===== src/rtl/lock_code_programmer.sv =====
// Code-enrollment FSM: authenticate with the stored code, enter a new code, confirm it.
// Repeated failures trigger a buzzer lockout; all outputs come from registered state.
module lock_code_programmer #(
    parameter logic [7:0]  DEFAULT_CODE   = 8'b00110011,
    parameter int unsigned MAX_FAILS      = 3,
    parameter int unsigned LOCKOUT_CYCLES = 16
) (
    input  logic       clock,
    input  logic       clear,
    input  logic       program_en,
    input  logic [2:1] bn,
    output logic [7:0] code_out,
    output logic [1:0] counter,
    output logic [3:0] state,
    output logic       busy,
    output logic       LED_right,
    output logic       LED_wrong,
    output logic       Buzzer
);
    localparam int unsigned LW = (LOCKOUT_CYCLES > 1) ? $clog2(LOCKOUT_CYCLES) : 1;

    typedef enum logic [3:0] {
        S_IDLE    = 4'd0,
        S_AUTH    = 4'd1,
        S_NEW     = 4'd2,
        S_CONFIRM = 4'd3,
        S_DONE    = 4'd4,
        S_FAIL    = 4'd5,
        S_LOCKOUT = 4'd6
    } state_t;

    state_t          state_q, state_d;
    logic [7:0]      code_q, code_d;
    logic [7:0]      new_q, new_d;
    logic [5:0]      shift_q, shift_d;
    logic [1:0]      cnt_q, cnt_d;
    logic [2:0]      fails_q, fails_d;
    logic [LW-1:0]   lock_q, lock_d;
    logic [7:0]      value;

    // Complete phase value including the digit on the current edge.
    assign value = {shift_q, bn};

    always_ff @(posedge clock) begin
        if (clear) begin
            state_q <= S_IDLE;
            code_q  <= DEFAULT_CODE;
            new_q   <= '0;
            shift_q <= '0;
            cnt_q   <= '0;
            fails_q <= '0;
            lock_q  <= '0;
        end else begin
            state_q <= state_d;
            code_q  <= code_d;
            new_q   <= new_d;
            shift_q <= shift_d;
            cnt_q   <= cnt_d;
            fails_q <= fails_d;
            lock_q  <= lock_d;
        end
    end

    always_comb begin
        state_d = state_q;
        code_d  = code_q;
        new_d   = new_q;
        shift_d = shift_q;
        cnt_d   = cnt_q;
        fails_d = fails_q;
        lock_d  = lock_q;
        case (state_q)
            S_IDLE: begin
                cnt_d = '0;
                if (program_en) state_d = S_AUTH;
            end
            S_AUTH, S_NEW, S_CONFIRM: begin
                if (!program_en) begin
                    state_d = S_IDLE;
                    cnt_d   = '0;
                end else begin
                    shift_d = value[5:0];
                    cnt_d   = cnt_q + 2'd1;
                    if (cnt_q == 2'd3) begin
                        case (state_q)
                            S_AUTH:  state_d = (value == code_q) ? S_NEW : S_FAIL;
                            S_NEW: begin
                                new_d   = value;
                                state_d = S_CONFIRM;
                            end
                            default: begin
                                if (value == new_q) begin
                                    state_d = S_DONE;
                                    code_d  = new_q;
                                end else begin
                                    state_d = S_FAIL;
                                end
                            end
                        endcase
                    end
                end
            end
            S_DONE: begin
                fails_d = '0;
                state_d = S_IDLE;
            end
            S_FAIL: begin
                if (fails_q + 3'd1 == 3'(MAX_FAILS)) begin
                    fails_d = '0;
                    lock_d  = '0;
                    state_d = S_LOCKOUT;
                end else begin
                    fails_d = fails_q + 3'd1;
                    state_d = S_IDLE;
                end
            end
            S_LOCKOUT: begin
                if (lock_q == LW'(LOCKOUT_CYCLES - 1)) state_d = S_IDLE;
                else lock_d = lock_q + 1'b1;
            end
            default: state_d = S_IDLE;
        endcase
    end

    assign code_out  = code_q;
    assign counter   = cnt_q;
    assign state     = state_q;
    assign busy      = (state_q != S_IDLE);
    assign LED_right = (state_q == S_DONE);
    assign LED_wrong = (state_q == S_FAIL);
    assign Buzzer    = (state_q == S_LOCKOUT);
endmodule


===== config.mk =====
export PLATFORM = ihp-sg13g2
export DESIGN_NAME = lock_code_programmer
export DESIGN_NICKNAME = d
export VERILOG_FILES = /design/src/rtl/lock_code_programmer.sv
export SDC_FILE = /design/constraint.sdc
export NUM_CORES = 1
export LEC_CHECK = 0
export ABC_CLOCK_PERIOD_IN_PS = 1300
export BUFFER_PORTS_ARGS = -buffer_cell sg13g2_buf_4
export CAP_MARGIN = 20
export CORE_MARGIN = 22
export CORE_UTILIZATION = 55
export CTS_BUF_LIST = sg13g2_buf_2
export DETAILED_ROUTE_END_ITERATION = 7
export HOLD_SLACK_MARGIN = 0.12
export PLACE_DENSITY = 0.78
export REMOVE_ABC_BUFFERS = 1
export SYNTH_ARGS = -nofsm -noshare
export SYNTH_HDL_FRONTEND = slang
export SYNTH_SLANG_ARGS = --single-unit
export TNS_END_PERCENT = 10

===== constraint.sdc =====
create_clock -name clock -period 1.3 [get_ports clock]
set_input_delay 0.13 -clock clock [delete_from_list [all_inputs] [get_ports clock]]
set_output_delay 0.13 -clock clock [all_outputs]
set_load 0.03 [all_outputs]

# After elaboration in Yosys (flattened, before gate mapping)
# Index checks and enable logic that the tools add are counted.
[op_classes] magnitude_cmp=0 n_reduce_logical=12 mul=0 eq_ne=16 n_div=0 bitwise_logic=1 addsub=3 n_mux=16 n_shift=0
[ops] operator="two-way mux 4 bit" n=6
[ops] operator="equality test 8 bit" n=2
[ops] operator="one-hot mux 4 bit (4 select lines)" n=1
[ops] operator="equality test 4 x 3 -> 1 bit, second input constant" n=3
[ops] operator="one-hot mux 3 bit (2 select lines)" n=2
[ops] operator="two-way mux 3 bit" n=3
[ops] operator="equality test 4 x 2 -> 1 bit, second input constant" n=2
[ops] operator="one-hot mux 4 bit (2 select lines)" n=1
[ops] operator="AND reduction 3 bit" n=2
[ops] operator="nonzero test 2 bit" n=3
[ops] operator="AND reduction 5 bit" n=1
[ops] operator="adder 4 x 1 -> 4 bit, second input constant" n=1
[ops] operator="equality test 4 x 1 -> 1 bit, second input constant" n=1
[ops] operator="equality test 4 bit, second input constant" n=1
[ops] operator="zero test 4 bit" n=1
[ops] operator="inequality test 2 x 1 -> 1 bit, second input constant" n=2
[ops] operator="inequality test 2 bit, second input constant" n=2
[ops] operator="one-hot mux 2 bit (2 select lines)" n=1
[ops] operator="AND reduction 4 bit" n=1
[ops] operator="nonzero test 4 bit" n=1
[ops] operator="adder 3 x 1 -> 3 bit, second input constant" n=1
[ops] operator="equality test 3 x 2 -> 1 bit, second input constant" n=1
[ops] operator="inequality test 3 bit, second input constant" n=1
[ops] operator="OR reduction 3 bit" n=1
[ops] operator="7 further kinds" n=7
[totals] mem_bits_rw=0 word_cells=55 input_bits=5 output_inout_bits=18 n_memories=0 ff_bits=35 latch_bits=0 rom_bits=0

# Longest topological paths before layout
# Gate-level depths: netlist of the first run.
[logic_depth] word_depth=6 mapped_depth=7 depth_no_buf=5

# Worst setup path after synthesis of the first run
# No wires, ideal clock.
[synth_path] path_kind="reg-to-reg" startpoint="register state_q[2], in the netlist state[2]" endpoint="register code_q[2], in the netlist code_out[2]" t_required_ns=1.183 setup_slack_ns=0.129 stages_incl_launch_ff=8 arrival_ns=1.054 n_path_buf=2 setup_time_ns=0.117 cell_sequence="dfrbpq_1 -> buf_8 -> nor2b_2 -> and4_1 -> nand3_1 -> buf_4 -> mux2_1 -> and2_1"
[synth_between] elab_chain_cells=4 word_cells_on_any_way=7 classes_between="eq/ne (3); bitwise (1); reduce/logical (3)"
[synth_rtl] item="start: declaration" line_no="32" text="state_t state_q, state_d;"
[synth_rtl] item="start signal: assignment" line_no="54" text="state_q <= state_d;"
[synth_rtl] item="equality test 4 x 2 -> 1 bit or equality test 4 x 1 -> 1 bit (tied branches)" line_no="72, 85"
[synth_rtl] item="OR reduction 2 bit (no line)"
[synth_rtl] item="inverter 1 bit (no line)"
[synth_rtl] item="AND reduction 5 bit (no line) *"
[synth_rtl] item="end signal: assignment" line_no="55" text="code_q <= code_d;"
[synth_rtl] item="end: declaration" line_no="33" text="logic [7:0] code_q, code_d;"
# Every way passes the cells marked *; elsewhere a longest branch is shown, timed or not.
# A chain may end at the register's enable or synchronous reset.

# Final worst setup path of the first run
[layout_path] startpoint="input port bn[2] in the netlist's numbering" endpoint="register code_q[0], in the netlist code_out[0]"
[layout_between] elab_chain_cells=2
[layout_rtl] item="start: declaration" line_no="11" text="input logic [2:1] bn,"
[layout_rtl] item="equality test 8 bit" line_no="92" text="if (value == new_q) begin"
[layout_rtl] item="AND reduction 5 bit (no line)"
# No other way between the ends.

==> results.md, run 1 <==
* Status: finished, final reports clean
* Worst EP required at 1.42 ns
* Crit end category: flop
* Critical path fanouts, max at 7
* Worst Slack Setup Final at 0.05441 ns
* I/O pin count at 23
* Worst hold path endpoint: state[1]
* Fin Setup TNS at 0 ns
* Unique masters post-synth at 30
* Crit-path max cell delay at 0.36 ns
* Clock root cell: buf_2
* Top-count cell post-synth: dfrbpq_1
* Row cnt at 20
* Number of global-route vias before repair at 1576
* Hold WC Path Type: in2reg
* Routed vias at 1507
* Global Route Usage Sum at 5.792%
* Placed standard-cell area at 3921 um2
* RR Endpoint: state[1]
* Tot Pwr at 2243 uW
* Detail-routed via count per cell at 5.288
* Initial Util at 57.13%
* Flop2flop setup slack at 0.12 ns
* Nets at 286
* Ys flop type: dfrbpq_1
* Core area at 5879 um2
* Fraction of layout instances using a drive strength above 1 at 13.68%
* Largest net degree at the start of global routing at 9
* Yosys top cell by area: dfrbpq_1
* Routed Antenna Nets at 0
* Final Hold Viols at 0
* Tap Count at 0
* Die area at 14920 um2
* Initial antenna violation count at 0
* Inserted Clock Buffers at 9
* Hold Path Stages at 3
* Worst path slowest cell: dlygate4sd3_1
* TritonCTS clock tree: built
* Min-delay src: program_en
* Final period util at 95.81%
* Area delta synth->final at 21.99%
* Clk slew on worst S/H paths at 0.06 ns
* Arr. time, crit path at 1.36 ns
* Worst Skew at 0.009529 ns
* RSZ-0062 raised after global routing: true
* Die Ht at 122.1 um
* Critical path class: in2reg
* Gpl congestion at 0.4730
* Port bufs at 21
* Netlist Area Pre-Place at 3358 um2
* Synth warnings at 1
* DRT Wirelength at 5.657 mm
* Tmin final at 1.246 ns
* Worst-Skew Late Latency at 0.25 ns
* Register area share after synthesis at 49.60%
* Finished Cell Area at 4097 um2
* DR iter-0 viols at 63
* Clk buf depth at 2
* Die Width at 122.1 um
* Peak supply drop at 4.915 mV
* Setup Viol. Count Final at 0
* Placement Setup Slack at 0.09814 ns
* Max-cap viol count at 0
* Drt first pass iters at 4
* Clk sink count at 34
* Max-fanout violation count at 0
* Top cells by area, synth: dfrbpq_1 50%, xor2_1 6.5%, a21oi_1 6.2%
* DRC at 0
* Setup crit start kind: primary input
* Top cell types by occurrence after synthesis: 34 x dfrbpq_1, 25 x nand2_1, 23 x a21oi_1, 18 x nor2_1, 15 x xor2_1
* Mapped Cells at 207
* Avg WL per Cell at 19.85 um
* CTS H-tree depth at 3
* Hold Worst Slack at 0.1754 ns
* Pins over their slew limit at 0
* Crit Reg-Reg Startpoint: shift_q[2]
* Worst path cell trace: dlygate4sd3_1 -> buf_4 -> xor2_1 -> nor4_2 -> nand3_1 -> buf_2 -> buf_1 -> nor2b_1 -> o21ai_1
* Grt total ovfl at 0
* Peak Freq at 0.8028 GHz
* Antenna cells at 0
* Post-DP HPWL at 4.434 mm
* Seq cells post-synth at 34
* First-pass GRT wire length at 9.259 mm
* PwrDens at 547.4 nW/um2
* Worst r2r path cells at 5
* Worst slew pin tran at 0.2057 ns
* Worst slew margin at 91.80%
* Mean Syn Cell Area at 16.22 um2
* Top cell type's share of synthesized area at 49.60%
* Leakage at 0.1262 uW
cells in the final DEF, fill, tap and decap left out, drive strengths merged, types with 10 or more instances in the layout:
master  netlist  layout
nand2b       14      14
inv           7      13
buf           8      44
nand2        25      25
a21oi        23      23
tiehi         1      34
xor2         15      15
nor2         18      18
dfrbpq       34      34
o21ai        10      10
final cells by class:
| class | instances | area (um2) |
|---|---|---|
| Clock buffer | 9 | 81.65 |
| Clock inverter | 6 | 32.66 |
| Fill cell | 316 | 1782 |
| Inverter | 7 | 38.10 |
| Multi-Input combinational cell | 156 | 1562 |
| Sequential cell | 34 | 1667 |
| Tie cell | 35 | 254.0 |
| Timing Repair Buffer | 38 | 460.9 |
how the worst max path moves through the flow:
stage                    start           to  slack [ns]  cells past startpoint
CTS                   state[2]    LED_wrong        0.01                      4
finish                   bn[2]  code_out[0]        0.05                      9
global route             bn[2]  code_out[0]     -0.0007                      9
detailed placement    state[2]     state[1]         0.1                      6
global placement    shift_q[2]  code_out[5]        0.13                      7
floorplan           counter[0]  code_out[2]        0.04                      5
what timing repair did:
action                                  CTS  global route
gates resized for setup                   0             5
endpoints found under the setup margin    0            10
hold buffers                              3             0
setup buffers                             0             0
hold endpoints to repair                  8             0
power breakdown:
group	internal, uW	switching (uW)	total, uW
combinational	157	209	367
clock	150	247	397
sequential	1440	38.0	1480
total	1750	494	2240
cells by family after synthesis:
kind of cell    after synthesis  share of synthesized area, %
simple gates                 98                         26.42
flops                        34                         49.60
mux                           5                         2.701
buf+inv                      15                         3.620
compound gates               37                         10.32
other cells                   2                        0.4322
xor+xnor                     16                         6.915
worst max-delay path, delay by kind of cell:
family	cells	cell delay, ns
AO/OA/AOI/OAI	1	0.07
AND/OR/NAND/NOR	3	0.36
XOR/XNOR	1	0.10
buffers and inverters	4	0.70
metrics by stage:
stage | util, % | instances
6_report | 69.69 | 285
5_1_grt | 69.69 | 285
4_1_cts | 69.48 | 285
3_5_place_dp | 66.70 | 267
3_3_place_gp | 66.70 | 267
2_1_floorplan | - | 232
sequential cells by signal (all words and copies together), names as in the netlist:
name and count:
code_out 8, counter 2, fails_q 3, lock_q 4, new_q 8, shift_q 6, state 3
per-layer routing:
layer | track usage [%] | vias up | wire length (um)
Metal5 | 0 | - | 1
Metal4 | 0 | 2 | 58
Metal3 | 9.253 | 18 | 2495
Metal2 | 14.58 | 648 | 3102
Metal1 | - | 839 | -
(Power assumes the default switching activity.)
==> inputs of run 2 (changes only) <==
--- a/config.mk
+++ b/config.mk
@@ -10,7 +10,6 @@
 export CAP_MARGIN = 20
 export CORE_MARGIN = 22
 export CORE_UTILIZATION = 55
-export CTS_BUF_LIST = sg13g2_buf_2
 export DETAILED_ROUTE_END_ITERATION = 7
 export HOLD_SLACK_MARGIN = 0.12
 export PLACE_DENSITY = 0.78
==> run 2 against run 1 <==
Compared with the run above:
- maximum frequency is 0.65% lower
- sequential share of layout area is 0.51 points lower
- sequential cell count stayed put
- largest cell class unchanged
- highest routed layer is now Metal4
==> results.md, run 2 (synthesized netlist as in run 1, its figures left out) <==
* Initial antenna violation count at 0 (unchanged)
* Worst path cell trace: dlygate4sd3_1 -> buf_4 -> xor2_1 -> nor4_1 -> nand4_1 -> nand4_1 -> and4_1
* Port bufs at 21 (unchanged)
* Peak Freq at 0.7976 GHz (-0.65%)
* Global Route Usage Sum at 5.806% (+0.014 points)
* Routing usage on Metal4 at 0% (unchanged)
* Number of global-route vias before repair at 1568 (-0.51%)
* Nets at 286 (unchanged)
* Detail-routed via count per cell at 5.330 (+0.80%)
* Max-cap viol count at 0 (unchanged)
* First-pass GRT wire length at 9.288 mm (+0.31%)
* Die Ht at 122.1 um (unchanged)
* Peak supply drop at 5.138 mV (+4.5%)
* Largest net degree at the start of global routing at 9 (unchanged)
* Final Hold Viols at 0 (unchanged)
* Tot Pwr at 2371 uW (+5.7%)
* Tmin final at 1.254 ns (+0.008153 ns)
* CP Buf/Inv Count at 2 (-2)
* Worst slew pin tran at 0.2089 ns (+0.003169 ns)
* Setup crit start kind: primary input
* Status: finished, final reports clean
* CTS H-tree depth at 3 (unchanged)
* Clk slew on worst S/H paths at 0.04 ns (-0.02 ns)
* Routed vias at 1519 (+0.80%)
* Pins over their slew limit at 0 (unchanged)
* Top cell by count, worst path: nand4_1
* DR iter-0 viols at 59 (-6.3%)
* Die Width at 122.1 um (unchanged)
* Clk buf depth at 2 (unchanged)
* Post-Route Utilization at 70.49% (+0.80 points)
* RSZ-0062 raised after global routing: true
* DRT Wirelength at 5.699 mm (+0.74%)
* TritonCTS clock tree: built
* CP top delay family: simple AND/OR/NAND/NOR gates
* DRC at 0 (unchanged)
* Routed Antenna Nets at 0 (unchanged)
* Final period util at 96.44% (+0.63 points)
* Gpl congestion at 0.4730 (unchanged)
* Setup Viol. Count Final at 0 (unchanged)
* I/O pin count at 23 (unchanged)
* Metal2 Resource Use GR at 14.58% (unchanged)
* Metal3 Usage GRT at 9.302% (+0.049 points)
* Hold WC Path Type: in2reg
* Setup Fix Bufs, Post-CTS at 0 (unchanged)
* Row cnt at 20 (unchanged)
* Antenna cells at 0 (unchanged)
* Die area at 14920 um2 (unchanged)
* Crit-path max cell delay at 0.36 ns (about the same)
* Worst path slowest cell: dlygate4sd3_1
* Max-fanout violation count at 0 (unchanged)
* Clk sink count at 34 (unchanged)
* Tap Count at 0 (unchanged)
* Core area at 5879 um2 (unchanged)
* Worst Skew at 0.005748 ns (-0.003781 ns)
* Drt first pass iters at 4 (unchanged)
* Clock root cell: buf_4
* Initial Util at 57.13% (unchanged)
* Leakage at 0.1247 uW (-1.2%)
* Worst EP required at 1.40 ns (-0.02 ns)
* Inserted Clock Buffers at 9 (unchanged)
* PwrDens at 572.1 nW/um2 (+4.5%)
* Commonest non-fill, non-tap cells in the layout: 34 x dfrbpq_1, 34 x tiehi, 30 x buf_4, 25 x nand2_1, 23 x a21oi_1
* Arr. time, crit path at 1.35 ns (about the same)
* FILL cells at 311 (-1.6%)
* Critical path class: in2reg
* Flop2flop setup slack at 0.12 ns (about the same)
* Crit end category: flop
* Worst-Skew Late Latency at 0.22 ns (-0.03 ns)
* Post-DP HPWL at 4.434 mm (unchanged)
* Worst slew margin at 91.67% (-0.13 points)
* Critical path fanouts, max at 4 (-3)
* Grt total ovfl at 0 (unchanged)
* Area delta synth->final at 23.39%
* Top Usage Layer GRT: Metal2
* Reg area at 1666 um2 (-0.11%)
* Fraction of layout instances using a drive strength above 1 at 13.33% (-0.35 points)
* Multi-input logic area at 1564 um2 (+0.12%)
* Avg WL per Cell at 20.00 um (+0.74%)
run 2: final cells by class:
type / instances / share of cell area [%]
tie cells: 35 / 6.130
multi-input cells: 156 / 37.74
flip-flops and latches: 34 / 40.19
inverters: 7 / 0.9194
repair buffers: 38 / 11.08
clock buffers: 9 / 3.152
clock inverters: 6 / 0.7881
run 2: through the flow:
stage          cells  instance area, um2  setup TNS [ns]  hold WS [ns]  setup WS (ns)
3_3_place_gp     267                3921               0        0.2825         0.1266
5_1_grt          285                4144        -0.01317        0.2082      -0.008767
6_report         285                4144               0        0.2087        0.04626
3_5_place_dp     267                3921               0        0.2816        0.09814
4_1_cts          285                4133               0        0.1980        0.04532
2_1_floorplan    232                3514               0        0.1827        0.03566
run 2: metal layers:
layer / vias up / routed length, um
Metal2: 656 / 3140
Metal1: 844 / -
Metal5: - / 0
Metal3: 19 / 2492
Metal4: 0 / 66
run 2: worst min-delay path, cell delays in order:
cell	delay, ns
buf_4	0.07
nand3b_1	0.09
and4_1	0.10
run 2: path summary, 6_finish.rpt:
kind,startpoint,to,depth (start not counted)
setup / recovery,bn[1],state[1],7
hold / removal,program_en,state[1],3
setup reg to reg,shift_q[2],state[1],5
hold reg to reg,fails_q[2],fails_q[2],2
run 2: power breakdown:
part	switching (uW)	internal (uW)
combinational	210	156
clock	252	267
sequential	38.5	1450
run 2: what timing repair did:
action,CTS,global route
endpoints found under the hold margin,6,0
hold buffers,3,0
endpoints found under the setup margin,0,7
resized for setup,0,4
==> inputs of run 3 (changes only) <==
--- a/config.mk
+++ b/config.mk
@@ -5,6 +5,7 @@
 export SDC_FILE = /design/constraint.sdc
 export NUM_CORES = 1
 export LEC_CHECK = 0
+export ABC_AREA = 1
 export ABC_CLOCK_PERIOD_IN_PS = 1300
 export BUFFER_PORTS_ARGS = -buffer_cell sg13g2_buf_4
 export CAP_MARGIN = 20
==> run 3 against run 2 <==
Compared with the run above:
- sequential share of layout area rose by 0.24 points
- cell area is 0.48% lower
- area after synthesis increased by 0.49%
- highest routed layer unchanged
==> results.md, run 3 <==
* Grt total ovfl at 0 (unchanged)
* Metal3 WL at 2.428 mm (-2.6%)
* Global Route Usage Sum at 5.595% (-0.21 points)
* I/O pin count at 23 (unchanged)
* Logic pwr share at 25.4% (+10 points)
* Clk slew on worst S/H paths at 0.04 ns (about the same)
* Worst r2r path cells at 8 (+3)
* Top cell type's share of synthesized area at 49.36% (-0.24 points)
* Tap Count at 0 (unchanged)
* Top cell by count, worst path: inv_2
* Drt first pass iters at 4 (unchanged)
* Placement Setup Slack at 0.1343 ns (+0.03617 ns)
* Critical path class: in2reg
* Nets at 299 (+4.5%)
* Gpl congestion at 0.4872 (+3.0%)
* TritonCTS clock tree: built
* Avg WL per Cell at 18.91 um (-5.5%)
* Die Ht at 122.3 um (+0.16%)
* Arr. time, crit path at 1.32 ns (-0.03 ns)
* Final Hold Viols at 0 (unchanged)
* Clk sink count at 34 (unchanged)
* Initial antenna violation count at 0 (unchanged)
* Routed wl Metal4 at 45 um (-32%)
* Clk buf depth at 2 (unchanged)
* Switching power at 818.2 uW (+64%)
* Area delta synth->final at 22.20%
* Peak supply drop at 9.556 mV (+86%)
* Netlist Area Pre-Place at 3375 um2 (+0.49%)
* CTS H-tree depth at 3 (unchanged)
* Seq cells post-synth at 34 (unchanged)
* RR Endpoint: code_out[7]
* Clock root cell: buf_4
* Unique masters post-synth at 30 (unchanged)
* Worst hold path endpoint: new_q[0]
* Critical path fanouts, max at 8 (+4)
* Register area share after synthesis at 49.36% (-0.24 points)
* FILL cells at 318 (+2.3%)
* Commonest non-fill, non-tap cells in the layout: 36 x inv_1, 34 x tiehi, 33 x dfrbpq_1, 30 x o21ai_1, 30 x buf_4
* Placed cell count at 281 (+5.2%)
* Flop2flop setup slack at 0.12 ns (about the same)
* Max-cap viol count at 0 (unchanged)
* Top cell types by occurrence after synthesis: 34 x dfrbpq_1, 30 x inv_1, 30 x o21ai_1, 28 x a21oi_1, 22 x nand2_1
* Antenna cells at 0 (unchanged)
* PwrDens at 717.7 nW/um2 (+25%)
* Setup Fix Bufs, Post-CTS at 0 (unchanged)
* Fraction of layout instances using a drive strength above 1 at 18.79% (+5.5 points)
* Commonest non-fill, non-tap cell in the layout: inv_1
* Inserted Clock Buffers at 9 (unchanged)
* Clock share of power at 17.8% (-4.1 points)
* Largest net degree at the start of global routing at 9 (unchanged)
* Worst slew margin at 92.31% (+0.65 points)
* Top cells by area, synth: dfrbpq_1 49%, o21ai_1 8.1%, a21oi_1 7.5%
* Die area at 14960 um2 (+0.31%)
* Hold Path Stages at 3 (unchanged)
* Setup Viol. Count Final at 0 (unchanged)
* DRT Wirelength at 5.634 mm (-1.1%)
* Worst slew pin tran at 0.1927 ns (-0.01621 ns)
* Part of the power in registers at 56.8% (-5.9 points)
* Worst EP required at 1.40 ns (about the same)
* Fin Setup TNS at 0 ns (unchanged)
* Die Width at 122.3 um (+0.16%)
* Hold WC Path Type: in2reg
* Worst path slowest cell: dlygate4sd3_1
* Worst Skew at 0.005193 ns (-0.0005552 ns)
* Detail-routed via count per cell at 5.124 (-3.9%)
* Core area at 5915 um2 (+0.62%)
* Row cnt at 20 (unchanged)
* Post-Route Utilization at 69.72% (-0.77 points)
* Max-fanout violation count at 0 (unchanged)
* Placed standard-cell area at 3926 um2 (+0.14%)
* Yosys top cell by area: dfrbpq_1
* Mapped Cells at 221 (+6.8%)
* Peak Freq at 0.8143 GHz (+2.1%)
* Crit-path max cell delay at 0.35 ns (about the same)
* Crit Reg-Reg Startpoint: state[1]
* Initial Util at 57.06% (-0.074 points)
* Port bufs at 21 (unchanged)
* Final period util at 94.46% (-2.0 points)
* Synth warnings at 1 (unchanged)
* Routed Antenna Nets at 0 (unchanged)
* First-pass GRT wire length at 8.892 mm (-4.3%)
* Finished Cell Area at 4124 um2 (-0.48%)
* CP top delay family: buffers and inverters
* Crit end category: flop
* WL Metal2 at 3.160 mm (+0.64%)
* Top-count cell post-synth: dfrbpq_1
* Status: finished, final reports clean
* Worst path cell trace: dlygate4sd3_1 -> buf_4 -> inv_2 -> nor2_2 -> nand2b_2 -> nor3_2 -> nand3_1 -> inv_2 -> buf_2 -> o21ai_1 -> a21oi_1
* Number of global-route vias before repair at 1552 (-1.0%)
* Leakage at 0.1288 uW (+3.3%)
* Pins over their slew limit at 0 (unchanged)
* RSZ-0062 raised after global routing: false
* Net Sw Frac at 27.64% (+6.5 points)
* DRC at 0 (unchanged)
* Non-filler cells, final at 298 (+4.6%)
* Mean Syn Cell Area at 15.27 um2 (-5.9%)
* Setup crit start kind: primary input
* Min-delay src: bn[1]
* Worst-Skew Late Latency at 0.22 ns (about the same)
* DR iter-0 viols at 67 (+14%)
* Post-DP HPWL at 4.459 mm (+0.57%)
* CP Buf/Inv Count at 5 (+3)
* Routed vias at 1527 (+0.53%)
* Int Pwr at 2142 uW (+14%)
* Ys flop type: dfrbpq_1
* Worst Slack Setup Final at 0.07202 ns (+0.02576 ns)
* Tmin final at 1.228 ns (-0.02576 ns)
-- run 3: worst max-delay path by stage --
stage / slack [ns] / startpoint / cells after the start / end
final: 0.07 / program_en / 11 / code_out[7]
after global routing: 0.0009 / program_en / 11 / code_out[3]
after CTS: 0.09 / program_en / 11 / code_out[7]
after detailed placement: 0.13 / state[0] / 8 / code_out[3]
after global placement: 0.17 / state[2] / 8 / lock_q[1]
after floorplan: 0.1 / state[1] / 5 / new_q[0]
-- run 3: power groups by stage --
stage          combinational [uW]  sequential, uW  clock (uW)
6_report                      753            1680         527
5_1_grt                       828            1690         591
4_1_cts                       756            1680         540
3_5_place_dp                  743            1690           0
3_3_place_gp                  742            1690           0
2_1_floorplan                 445            1720           0
-- run 3: repair_timing --
action / CTS / global route
setup endpoints to repair: 0 / 2
endpoints found under the hold margin: 2 / 0
resized for setup: 0 / 1
hold buffers: 2 / 0
-- run 3: final cells by class --
class,instances,area (um2),share of cell area (%)
inverters,35,203.2,4.927
clock inverters,6,32.66,0.7919
repair buffers,37,446.3,10.82
flip-flops and latches,34,1667,40.43
clock buffers,9,130.6,3.168
multi-input cells,142,1390,33.70
tie cells,35,254.0,6.159
-- run 3: tightest hold or removal path: stages --
cell and delay (ns):
buf_4 0.07, o21ai_1 0.09, a21oi_1 0.03
-- run 3: logic make-up (layout without fill, tap and decap cells) --
logic type      after synthesis  after routing  synth area share [%]
other cells                   2             35                0.4301
xor+xnor                     17             17                 7.312
flops                        34             34                 49.36
compound gates               63             63                 17.58
buf+inv                      43             87                 9.032
simple gates                 62             62                 16.29
-- run 3: routing by layer --
layer | global-route usage (%) | share of wire (%)
Metal5 | 0 | 0
Metal4 | 0 | 0.80
Metal3 | 8.479 | 43
Metal2 | 14.70 | 56
-- run 3: stage by stage --
stage                     power [uW]  hold slack, ns
after floorplan                 2167          0.1827
after global placement          2430          0.2767
after detailed placement        2437          0.2784
after CTS                       2972          0.1343
after global routing            3111          0.1348
final                           2960          0.1333
